`config.mk`:
```
export PLATFORM = asap7
export DESIGN_NAME = prog_uart_loader_flat
export DESIGN_NICKNAME = d
export VERILOG_FILES = /design/src/rtl/prog_uart_loader_pkg.sv /design/src/rtl/prog_uart_loader_if.sv /design/src/rtl/prog_uart_loader_uart_rx_byte.sv /design/src/rtl/prog_uart_loader.sv /design/src/flat_wrapper.sv
export SDC_FILE = /design/constraint.sdc
export NUM_CORES = 1
export LEC_CHECK = 0
export BUFFER_PORTS_ARGS = -buffer_cell BUFx3_ASAP7_75t_R
export CORE_MARGIN = 1.2
export CORE_UTILIZATION = 35
export CORNER = WC
export DETAILED_ROUTE_END_ITERATION = 10
export HOLD_SLACK_MARGIN = 2.0
export PLACE_DENSITY = 0.56
export SETUP_SLACK_MARGIN = 15.0
export SYNTH_ARGS = -nofsm -noshare
export SYNTH_HDL_FRONTEND = slang
export SYNTH_HIERARCHICAL = 1
export SYNTH_MINIMUM_KEEP_SIZE = 0
export SYNTH_SLANG_ARGS = --single-unit
export TNS_END_PERCENT = 1
```
`constraint.sdc`:
```
# times in ps, capacitances in fF
create_clock -name clk -period 1370 [get_ports clk]
set_input_delay 274 -clock clk [delete_from_list [all_inputs] [get_ports clk]]
set_output_delay 274 -clock clk [all_outputs]
set_load 0.5 [all_outputs]
```
`src/rtl/prog_uart_loader_pkg.sv`:
```
// ============================================================================
// Module      : prog_loader_pkg
// Description : Shared constants, defaults and frame-FSM state type for the
//               UART program loader.
// Revision    : 1.0 - initial release
// ============================================================================
`default_nettype none

package prog_loader_pkg;

    localparam logic [7:0] SYNC_BYTE = 8'hA5;

    localparam int DEFAULT_CLKS_PER_BIT = 87;
    localparam int DEFAULT_MAX_LEN      = 22;
    localparam int DEFAULT_ADDR_W       = 5;
    localparam int DEFAULT_TIMEOUT_CLKS = 20000;

    typedef enum logic [2:0] {
        ST_IDLE  = 3'd0,
        ST_LEN   = 3'd1,
        ST_DATA  = 3'd2,
        ST_CKSUM = 3'd3,
        ST_DONE  = 3'd4,
        ST_ERR   = 3'd5
    } frame_state_t;

endpackage

`default_nettype wire

```
`src/rtl/prog_uart_loader_if.sv`:
```
// ============================================================================
// Module      : prog_uart_loader_if
// Description : Instruction-memory write port driven by the program loader.
// Revision    : 1.0 - initial release
// ============================================================================
`default_nettype none

interface prog_uart_loader_if #(
    parameter int ADDR_W = 5
);
    logic              mem_we_o;
    logic [ADDR_W-1:0] mem_addr_o;
    logic [7:0]        mem_data_o;

    modport master (output mem_we_o, output mem_addr_o, output mem_data_o);
    modport slave  (input  mem_we_o, input  mem_addr_o, input  mem_data_o);
endinterface

`default_nettype wire

```
`src/rtl/prog_uart_loader_uart_rx_byte.sv`:
```
// ============================================================================
// Module      : uart_rx_byte
// Description : 8N1 UART receiver with input synchroniser; pulses byte_valid
//               on a good stop bit and fe on a bad one.
// Revision    : 1.0 - initial release
// ============================================================================
`default_nettype none

module uart_rx_byte #(
    parameter int CLKS_PER_BIT = 87
) (
    input  wire logic       clk,
    input  wire logic       rst_n,
    input  wire logic       rx_i,
    output logic            byte_valid,
    output logic [7:0]      rx_byte,
    output logic            fe
);
    localparam int CNT_W = $clog2(CLKS_PER_BIT);
    localparam logic [CNT_W-1:0] c_full_last = CNT_W'(CLKS_PER_BIT - 1);
    localparam logic [CNT_W-1:0] c_half_last = CNT_W'(CLKS_PER_BIT / 2 - 1);

    typedef enum logic [1:0] {
        RX_IDLE  = 2'd0,
        RX_START = 2'd1,
        RX_DATA  = 2'd2,
        RX_STOP  = 2'd3
    } rx_state_t;

    rx_state_t        r_state;
    logic             r_rx_meta;
    logic             r_rx_sync;
    logic             r_rx_prev;
    logic [CNT_W-1:0] r_cnt;
    logic [2:0]       r_bit;
    logic [7:0]       r_shift;

    always_ff @(posedge clk or negedge rst_n) begin
        if (!rst_n) begin
            r_state    <= RX_IDLE;
            r_rx_meta  <= 1'b1;
            r_rx_sync  <= 1'b1;
            r_rx_prev  <= 1'b1;
            r_cnt      <= '0;
            r_bit      <= '0;
            r_shift    <= '0;
            byte_valid <= 1'b0;
            rx_byte    <= '0;
            fe         <= 1'b0;
        end else begin
            r_rx_meta  <= rx_i;
            r_rx_sync  <= r_rx_meta;
            r_rx_prev  <= r_rx_sync;
            byte_valid <= 1'b0;
            fe         <= 1'b0;
            case (r_state)
                RX_IDLE: begin
                    r_cnt <= '0;
                    r_bit <= '0;
                    if (r_rx_prev && !r_rx_sync)
                        r_state <= RX_START;
                end
                RX_START: begin
                    // A line that is high again at mid start bit was only a glitch
                    if (r_cnt == c_half_last) begin
                        r_cnt   <= '0;
                        r_state <= r_rx_sync ? RX_IDLE : RX_DATA;
                    end else begin
                        r_cnt <= r_cnt + CNT_W'(1);
                    end
                end
                RX_DATA: begin
                    if (r_cnt == c_full_last) begin
                        r_cnt   <= '0;
                        r_shift <= {r_rx_sync, r_shift[7:1]};
                        r_bit   <= r_bit + 3'd1;
                        if (r_bit == 3'd7)
                            r_state <= RX_STOP;
                    end else begin
                        r_cnt <= r_cnt + CNT_W'(1);
                    end
                end
                RX_STOP: begin
                    if (r_cnt == c_full_last) begin
                        r_cnt   <= '0;
                        r_state <= RX_IDLE;
                        if (r_rx_sync) begin
                            byte_valid <= 1'b1;
                            rx_byte    <= r_shift;
                        end else begin
                            fe <= 1'b1;
                        end
                    end else begin
                        r_cnt <= r_cnt + CNT_W'(1);
                    end
                end
                default: r_state <= RX_IDLE;
            endcase
        end
    end

endmodule

`default_nettype wire

```
`src/rtl/prog_uart_loader.sv`:
```
// ============================================================================
// Module      : prog_uart_loader
// Description : Loads a framed program image from UART into instruction
//               memory and releases the core once the image is complete.
//               Macro PROG_CKSUM_EN adds the trailing XOR checksum byte.
// Revision    : 1.0 - initial release
// ============================================================================
`default_nettype none

module prog_uart_loader
    import prog_loader_pkg::*;
#(
    parameter int CLKS_PER_BIT = DEFAULT_CLKS_PER_BIT,
    parameter int MAX_LEN      = DEFAULT_MAX_LEN,
    parameter int ADDR_W       = DEFAULT_ADDR_W,
    parameter int TIMEOUT_CLKS = DEFAULT_TIMEOUT_CLKS
) (
    input  wire logic              clk,
    input  wire logic              rst_n,
    input  wire logic              rx_i,
    prog_uart_loader_if.master     mem,
    output logic                   cpu_run_o,
    output logic                   busy_o,
    output logic                   err_o
);
    localparam int TMO_W = $clog2(TIMEOUT_CLKS + 1);
    localparam logic [TMO_W-1:0] c_tmo_last = TMO_W'(TIMEOUT_CLKS - 1);
    localparam logic [7:0]       c_max_len  = 8'(MAX_LEN);

    logic       w_byte_valid;
    logic [7:0] w_rx_byte;
    logic       w_fe;
    logic       w_last;
    logic       w_abort;

    frame_state_t      r_state;
    logic              r_mem_we;
    logic [ADDR_W-1:0] r_mem_addr;
    logic [7:0]        r_mem_data;
    logic [ADDR_W-1:0] r_addr;
    logic [7:0]        r_len;
    logic [TMO_W-1:0]  r_tmo;
`ifdef PROG_CKSUM_EN
    logic [7:0]        r_cksum;
`endif

    uart_rx_byte #(
        .CLKS_PER_BIT (CLKS_PER_BIT)
    ) u_rx (
        .clk        (clk),
        .rst_n      (rst_n),
        .rx_i       (rx_i),
        .byte_valid (w_byte_valid),
        .rx_byte    (w_rx_byte),
        .fe         (w_fe)
    );

    assign busy_o = (r_state == ST_LEN) || (r_state == ST_DATA) || (r_state == ST_CKSUM);
    assign w_last = ({{(8-ADDR_W){1'b0}}, r_addr} == (r_len - 8'd1));
    // A byte arriving on the expiry cycle wins over the timeout
    assign w_abort = busy_o && !w_byte_valid && (w_fe || (r_tmo == c_tmo_last));

    always_ff @(posedge clk or negedge rst_n) begin
        if (!rst_n) begin
            r_state    <= ST_IDLE;
            r_mem_we   <= 1'b0;
            r_mem_addr <= '0;
            r_mem_data <= '0;
            r_addr     <= '0;
            r_len      <= '0;
            r_tmo      <= '0;
            cpu_run_o  <= 1'b0;
            err_o      <= 1'b0;
`ifdef PROG_CKSUM_EN
            r_cksum    <= '0;
`endif
        end else begin
            r_mem_we <= 1'b0;
            r_tmo    <= (busy_o && !w_byte_valid) ? r_tmo + TMO_W'(1) : '0;
            case (r_state)
                ST_IDLE, ST_DONE, ST_ERR: begin
                    if (w_byte_valid && (w_rx_byte == SYNC_BYTE)) begin
                        r_state   <= ST_LEN;
                        err_o     <= 1'b0;
                        cpu_run_o <= 1'b0;
                        r_addr    <= '0;
`ifdef PROG_CKSUM_EN
                        r_cksum   <= '0;
`endif
                    end
                end
                ST_LEN: begin
                    if (w_byte_valid) begin
                        if ((w_rx_byte == 8'd0) || (w_rx_byte > c_max_len)) begin
                            r_state <= ST_ERR;
                            err_o   <= 1'b1;
                        end else begin
                            r_len   <= w_rx_byte;
                            r_state <= ST_DATA;
                        end
                    end
                end
                ST_DATA: begin
                    if (w_byte_valid) begin
                        r_mem_we   <= 1'b1;
                        r_mem_addr <= r_addr;
                        r_mem_data <= w_rx_byte;
                        r_addr     <= r_addr + ADDR_W'(1);
`ifdef PROG_CKSUM_EN
                        r_cksum    <= r_cksum ^ w_rx_byte;
                        if (w_last)
                            r_state <= ST_CKSUM;
`else
                        if (w_last) begin
                            r_state   <= ST_DONE;
                            cpu_run_o <= 1'b1;
                        end
`endif
                    end
                end
`ifdef PROG_CKSUM_EN
                ST_CKSUM: begin
                    if (w_byte_valid) begin
                        if (w_rx_byte == r_cksum) begin
                            r_state   <= ST_DONE;
                            cpu_run_o <= 1'b1;
                        end else begin
                            r_state <= ST_ERR;
                            err_o   <= 1'b1;
                        end
                    end
                end
`endif
                default: r_state <= ST_IDLE;
            endcase
            if (w_abort) begin
                r_state   <= ST_ERR;
                err_o     <= 1'b1;
                cpu_run_o <= 1'b0;
            end
        end
    end

    assign mem.mem_we_o   = r_mem_we;
    assign mem.mem_addr_o = r_mem_addr;
    assign mem.mem_data_o = r_mem_data;

endmodule

`default_nettype wire

```
`src/flat_wrapper.sv`:
```
// flat-port wrapper written by rule: the top's interface ports become plain ports
module prog_uart_loader_flat import prog_loader_pkg::*;
#(
    parameter int CLKS_PER_BIT = DEFAULT_CLKS_PER_BIT,
    parameter int MAX_LEN      = DEFAULT_MAX_LEN,
    parameter int ADDR_W       = DEFAULT_ADDR_W,
    parameter int TIMEOUT_CLKS = DEFAULT_TIMEOUT_CLKS
)
  (clk, rst_n, rx_i, cpu_run_o, busy_o, err_o, mem_mem_we_o, mem_mem_addr_o, mem_mem_data_o);
  prog_uart_loader_if #(.ADDR_W(ADDR_W)) mem_i ();
  input  wire logic clk;
  input  wire logic rst_n;
  input  wire logic rx_i;
  output logic cpu_run_o;
  output logic busy_o;
  output logic err_o;
  output wire logic [$bits(mem_i.mem_we_o)-1:0] mem_mem_we_o;
  output wire logic [$bits(mem_i.mem_addr_o)-1:0] mem_mem_addr_o;
  output wire logic [$bits(mem_i.mem_data_o)-1:0] mem_mem_data_o;
  assign mem_mem_we_o = mem_i.mem_we_o;
  assign mem_mem_addr_o = mem_i.mem_addr_o;
  assign mem_mem_data_o = mem_i.mem_data_o;
  prog_uart_loader #(.CLKS_PER_BIT(CLKS_PER_BIT), .MAX_LEN(MAX_LEN), .ADDR_W(ADDR_W), .TIMEOUT_CLKS(TIMEOUT_CLKS)) u_core (.clk(clk), .rst_n(rst_n), .rx_i(rx_i), .mem(mem_i), .cpu_run_o(cpu_run_o), .busy_o(busy_o), .err_o(err_o));
endmodule
```
==> reports/summary.txt <==
CTS
--------------------------------------------------------------------------------
Setup repair bufs after CTS                                                    0
Number of clock sinks seen by CTS                                             80
Clk buf depth                                                                  2
H-tree levels                                                                  3
Post-cts sizing count                                                          0
Clock latency reported for the late side of the worst-skew pair            93 ps
Number of hold-repair buffers added at the cts stage                           0
Inserted Clock Buffers                                                         9
Clock transition at path regs                                              34 ps
Library cell used as clock root buffer                              BUFx4_ASAP7_75t_R
Clock tree from TritonCTS                                                  built

WORST SETUP PATH
--------------------------------------------------------------------------------
Launch point of the critical path                                   u_core/r_state[1]$_DFFE_PN0P_
Critical-path maximum fanout                                                   9
Category of the worst setup path capture point                       output port
Flop2flop setup slack                                                     812 ps
Reg-to-reg startpoint                                               u_core/u_rx/byte_valid$_DFF_PN0_
WP data arrival                                                           332 ps
CP endpoint                                                               busy_o
Depth of the most critical reg-to-reg path                                     6
Worst setup path category                                                reg2out
Reg-to-Reg End                                                      u_core/err_o$_DFFE_PN0P_
Required time of the critical path                                       1096 ps
Critical Path Source Type                                               register

OUTCOME
--------------------------------------------------------------------------------
Run status                                                          finished clean

ROUTE
--------------------------------------------------------------------------------
Drc violations                                                                 0
Pre-antenna DRT Iters                                                          2
Total number of vias                                                        3747
Detailed-route vias per instance                                            6.30
Per-cell routed wire length                                              1.62 um
Routed Wire Length                                                        962 um
DRT antenna net count                                                          0
Number of DRC markers after the initial detailed-route iteration              88

FLOW RUN
--------------------------------------------------------------------------------
Max-capacitance violation count                                                0

TIMING
--------------------------------------------------------------------------------
Final Hold Violating Endpoints                                                 0
Final Worst Setup Slack                                                   764 ps
Achievable clock frequency                                              1.65 GHz
Final setup fails                                                              0
Crit path time final                                                      606 ps
Ratio of final minimum period to clock period                              44.2%
Slew @ Worst Pin                                                          238 ps
Slew margin rel.                                                           25.7%
Final number of max-transition violations                                      0
Setup tns final                                                             0 ps
RSZ-0062 raised after global routing                                          no
Fin Clk Skew                                                             6.82 ps

YOSYS
--------------------------------------------------------------------------------
Share of synthesized area occupied by flip-flops and latches               51.2%
Post-synth top area share                                                  51.2%
Cell count after synthesis                                                   404
Post-synthesis instance area                                           59.2 um^2
Dominant synthesized flop cell                                      DFFASRHQNx1_ASAP7_75t_R
Synth cell types                                                              37
Library cell with the largest summed area after synthesis           DFFASRHQNx1_ASAP7_75t_R
Top area cells in the synthesized netlist                           DFFASRHQNx1_ASAP7_75t_R 51%, AND3x1_ASAP7_75t_R 5.3%, AND2x2_ASAP7_75t_R 4.1%
FFs w/ async S/R, synth                                                     100%
Number of flip-flops and latches in the synthesized netlist                   80
Avg Synthesized Cell Area                                             0.147 um^2
Warnings, synthesis                                                           34

GLOBAL ROUTING
--------------------------------------------------------------------------------
Pin count of the biggest net entering global routing                          51
Overflow left after global routing                                             0
Via count of the first global-routing pass                                  3474
GRT Overall Usage                                                          5.14%
Wire length of the first global-routing pass                             1630 um

PLACED DESIGN
--------------------------------------------------------------------------------
Last weighted congestion value of the routability-driven placer            0.539
Hpwl dp                                                                   693 um
Pre-CTS setup slack                                                       785 ps
PortBufs                                                                      19
Post-place instance area                                               65.6 um^2

POWER AND IR DROP
--------------------------------------------------------------------------------
Cell-internal power                                                      56.8 uW
Worst IR drop on VDD                                                    0.482 mV
Comb pwr share                                                             13.5%
Sequential group share of total power                                      43.4%
Power per cell area                                                 1260 mW/mm^2
Switching share of power                                                   32.4%
Static Leakage                                                          0.725 uW
Clock power share                                                          43.2%
Net switching power                                                      27.5 uW

FLOORPLANNING
--------------------------------------------------------------------------------
Die area                                                                237 um^2
Standard-cell rows                                                            47
Initial Util                                                               36.0%
Horizontal extent of the die                                             15.4 um
Height of the die                                                        15.4 um
Area of the core                                                        164 um^2
Number of top-level design ports                                              20

FINISH
--------------------------------------------------------------------------------
# diodes                                                                       0
Number of nets at the end of the flow                                        499
Area growth from synthesis to layout                                       14.1%
Core utilization of the finished layout                                    41.1%
Fraction of final layout cells with drive strength greater than 1          22.0%
Post-route standard cell area excluding fillers                        67.5 um^2

HOLD PATH
--------------------------------------------------------------------------------
Type of the most critical hold path                                      reg2reg

-- synth_stat cells (3+ instances only) --
master	number
DFFASRHQNx1_ASAP7_75t_R	80
INVx1_ASAP7_75t_R	56
AND3x1_ASAP7_75t_R	36
AND2x2_ASAP7_75t_R	28
AO21x1_ASAP7_75t_R	27
NAND2x1_ASAP7_75t_R	22
OR3x1_ASAP7_75t_R	22
AOI21x1_ASAP7_75t_R	18
OA21x2_ASAP7_75t_R	15
BUFx2_ASAP7_75t_R	13
OAI21x1_ASAP7_75t_R	13
NOR2x1_ASAP7_75t_R	11
AND4x1_ASAP7_75t_R	9
OR2x2_ASAP7_75t_R	8
OR4x1_ASAP7_75t_R	5
XOR2x2_ASAP7_75t_R	5
XNOR2x2_ASAP7_75t_R	4
AND5x1_ASAP7_75t_R	3
OA211x2_ASAP7_75t_R	3
-- power by group through the flow --
| stage | logic [uW] | clock network, uW | registers, uW |
|---|---|---|---|
| 2_1_floorplan | 12.2 | 0 | 36.0 |
| 3_3_place_gp | 11.3 | 0 | 37.8 |
| 3_5_place_dp | 11.5 | 0 | 37.8 |
| 4_1_cts | 11.4 | 37.6 | 36.8 |
| 5_1_grt | 12.2 | 39.0 | 37.1 |
| 6_report | 11.4 | 36.7 | 36.9 |
-- logic make-up (layout without fill, tap and decap cells) --
family / count (synthesis) / after routing / synth area share, %
AOI/OAI and AO/OA: 83 / 83 / 15.1
and+or+nand+nor: 154 / 154 / 24.0
buffers and inverters: 75 / 94 / 6.77
DFF: 80 / 80 / 51.2
xor gates and xnor gates: 10 / 10 / 2.73
other: 2 / 80 / 0.148
-- through the flow --
step	total power, uW	std cells	hold slack, ps
CTS	85.8	595	70.5
global placement	49.1	579	70.3
floorplan	48.2	482	67.2
global route	88.3	595	72.8
finish	85.0	595	68.8
detailed placement	49.2	579	71.8
-- placed cells by master, fill, tap and decap left out, types with 18 or more instances in the layout --
master / instances
DFFASRHQNx1_ASAP7_75t_R: 80
TIEHIx1_ASAP7_75t_R: 80
INVx1_ASAP7_75t_R: 56
AND3x1_ASAP7_75t_R: 36
AND2x2_ASAP7_75t_R: 28
AO21x1_ASAP7_75t_R: 27
NAND2x1_ASAP7_75t_R: 22
OR3x1_ASAP7_75t_R: 22
BUFx3_ASAP7_75t_R: 19
AOI21x1_ASAP7_75t_R: 18
-- state kept, by name, indices dropped and copies added (netlist names) --
signal,flops
u_core/cpu_run_o,1
u_core/err_o,1
u_core/mem.mem_addr_o,5
u_core/mem.mem_data_o,8
u_core/mem.mem_we_o,1
u_core/r_addr,5
u_core/r_len,8
u_core/r_state,3
u_core/r_tmo,15
u_core/u_rx/byte_valid,1
u_core/u_rx/fe,1
u_core/u_rx/r_bit,3
u_core/u_rx/r_cnt,7
u_core/u_rx/r_rx_meta,1
u_core/u_rx/r_rx_prev,1
u_core/u_rx/r_rx_sync,1
u_core/u_rx/r_shift,8
u_core/u_rx/r_state,2
u_core/u_rx/rx_byte,8
-- layout make-up --
type	instances	area, um^2
fill	841	96.9
sequential	80	30.3
multi-input combinational	247	24.8
tie	80	3.50
tap	94	2.74
inverter	58	2.57
clock buffer	15	1.82
timing repair buffer	20	1.74
clock inverter	1	0.0729
-- layer usage --
layer	global-route usage, %	share of wire (%)	up-vias	wire length, um
M6	0	0	0	0
M2	11.6	42	2163	400
M3	10.4	51	115	488
M7	0	0	-	0
M4	1.93	5.9	22	57
M5	1.01	1.6	0	15
M1	-	-	1447	-
-- worst max-delay path, cell delays in order, from the launching register on --
cell	delay (ps)
DFFASRHQNx1_ASAP7_75t_R	135
NAND2x1_ASAP7_75t_R	43
AND2x2_ASAP7_75t_R	38
BUFx3_ASAP7_75t_R	24
-- worst min-delay path by stage --
stage / startpoint / endpoint / slack, ps / cells past startpoint
floorplan: u_core/u_rx/r_rx_meta$_DFF_PN1_ / u_core/u_rx/r_rx_sync$_DFF_PN1_ / 67 / 1
global placement: u_core/u_rx/r_rx_meta$_DFF_PN1_ / u_core/u_rx/r_rx_sync$_DFF_PN1_ / 70 / 1
detailed placement: u_core/u_rx/r_rx_meta$_DFF_PN1_ / u_core/u_rx/r_rx_sync$_DFF_PN1_ / 72 / 1
CTS: u_core/u_rx/r_rx_meta$_DFF_PN1_ / u_core/u_rx/r_rx_sync$_DFF_PN1_ / 70 / 1
global route: u_core/u_rx/r_rx_meta$_DFF_PN1_ / u_core/u_rx/r_rx_sync$_DFF_PN1_ / 73 / 1
finish: u_core/u_rx/r_rx_meta$_DFF_PN1_ / u_core/u_rx/r_rx_sync$_DFF_PN1_ / 69 / 1
Note: power is estimated with default switching activity, not from simulation.
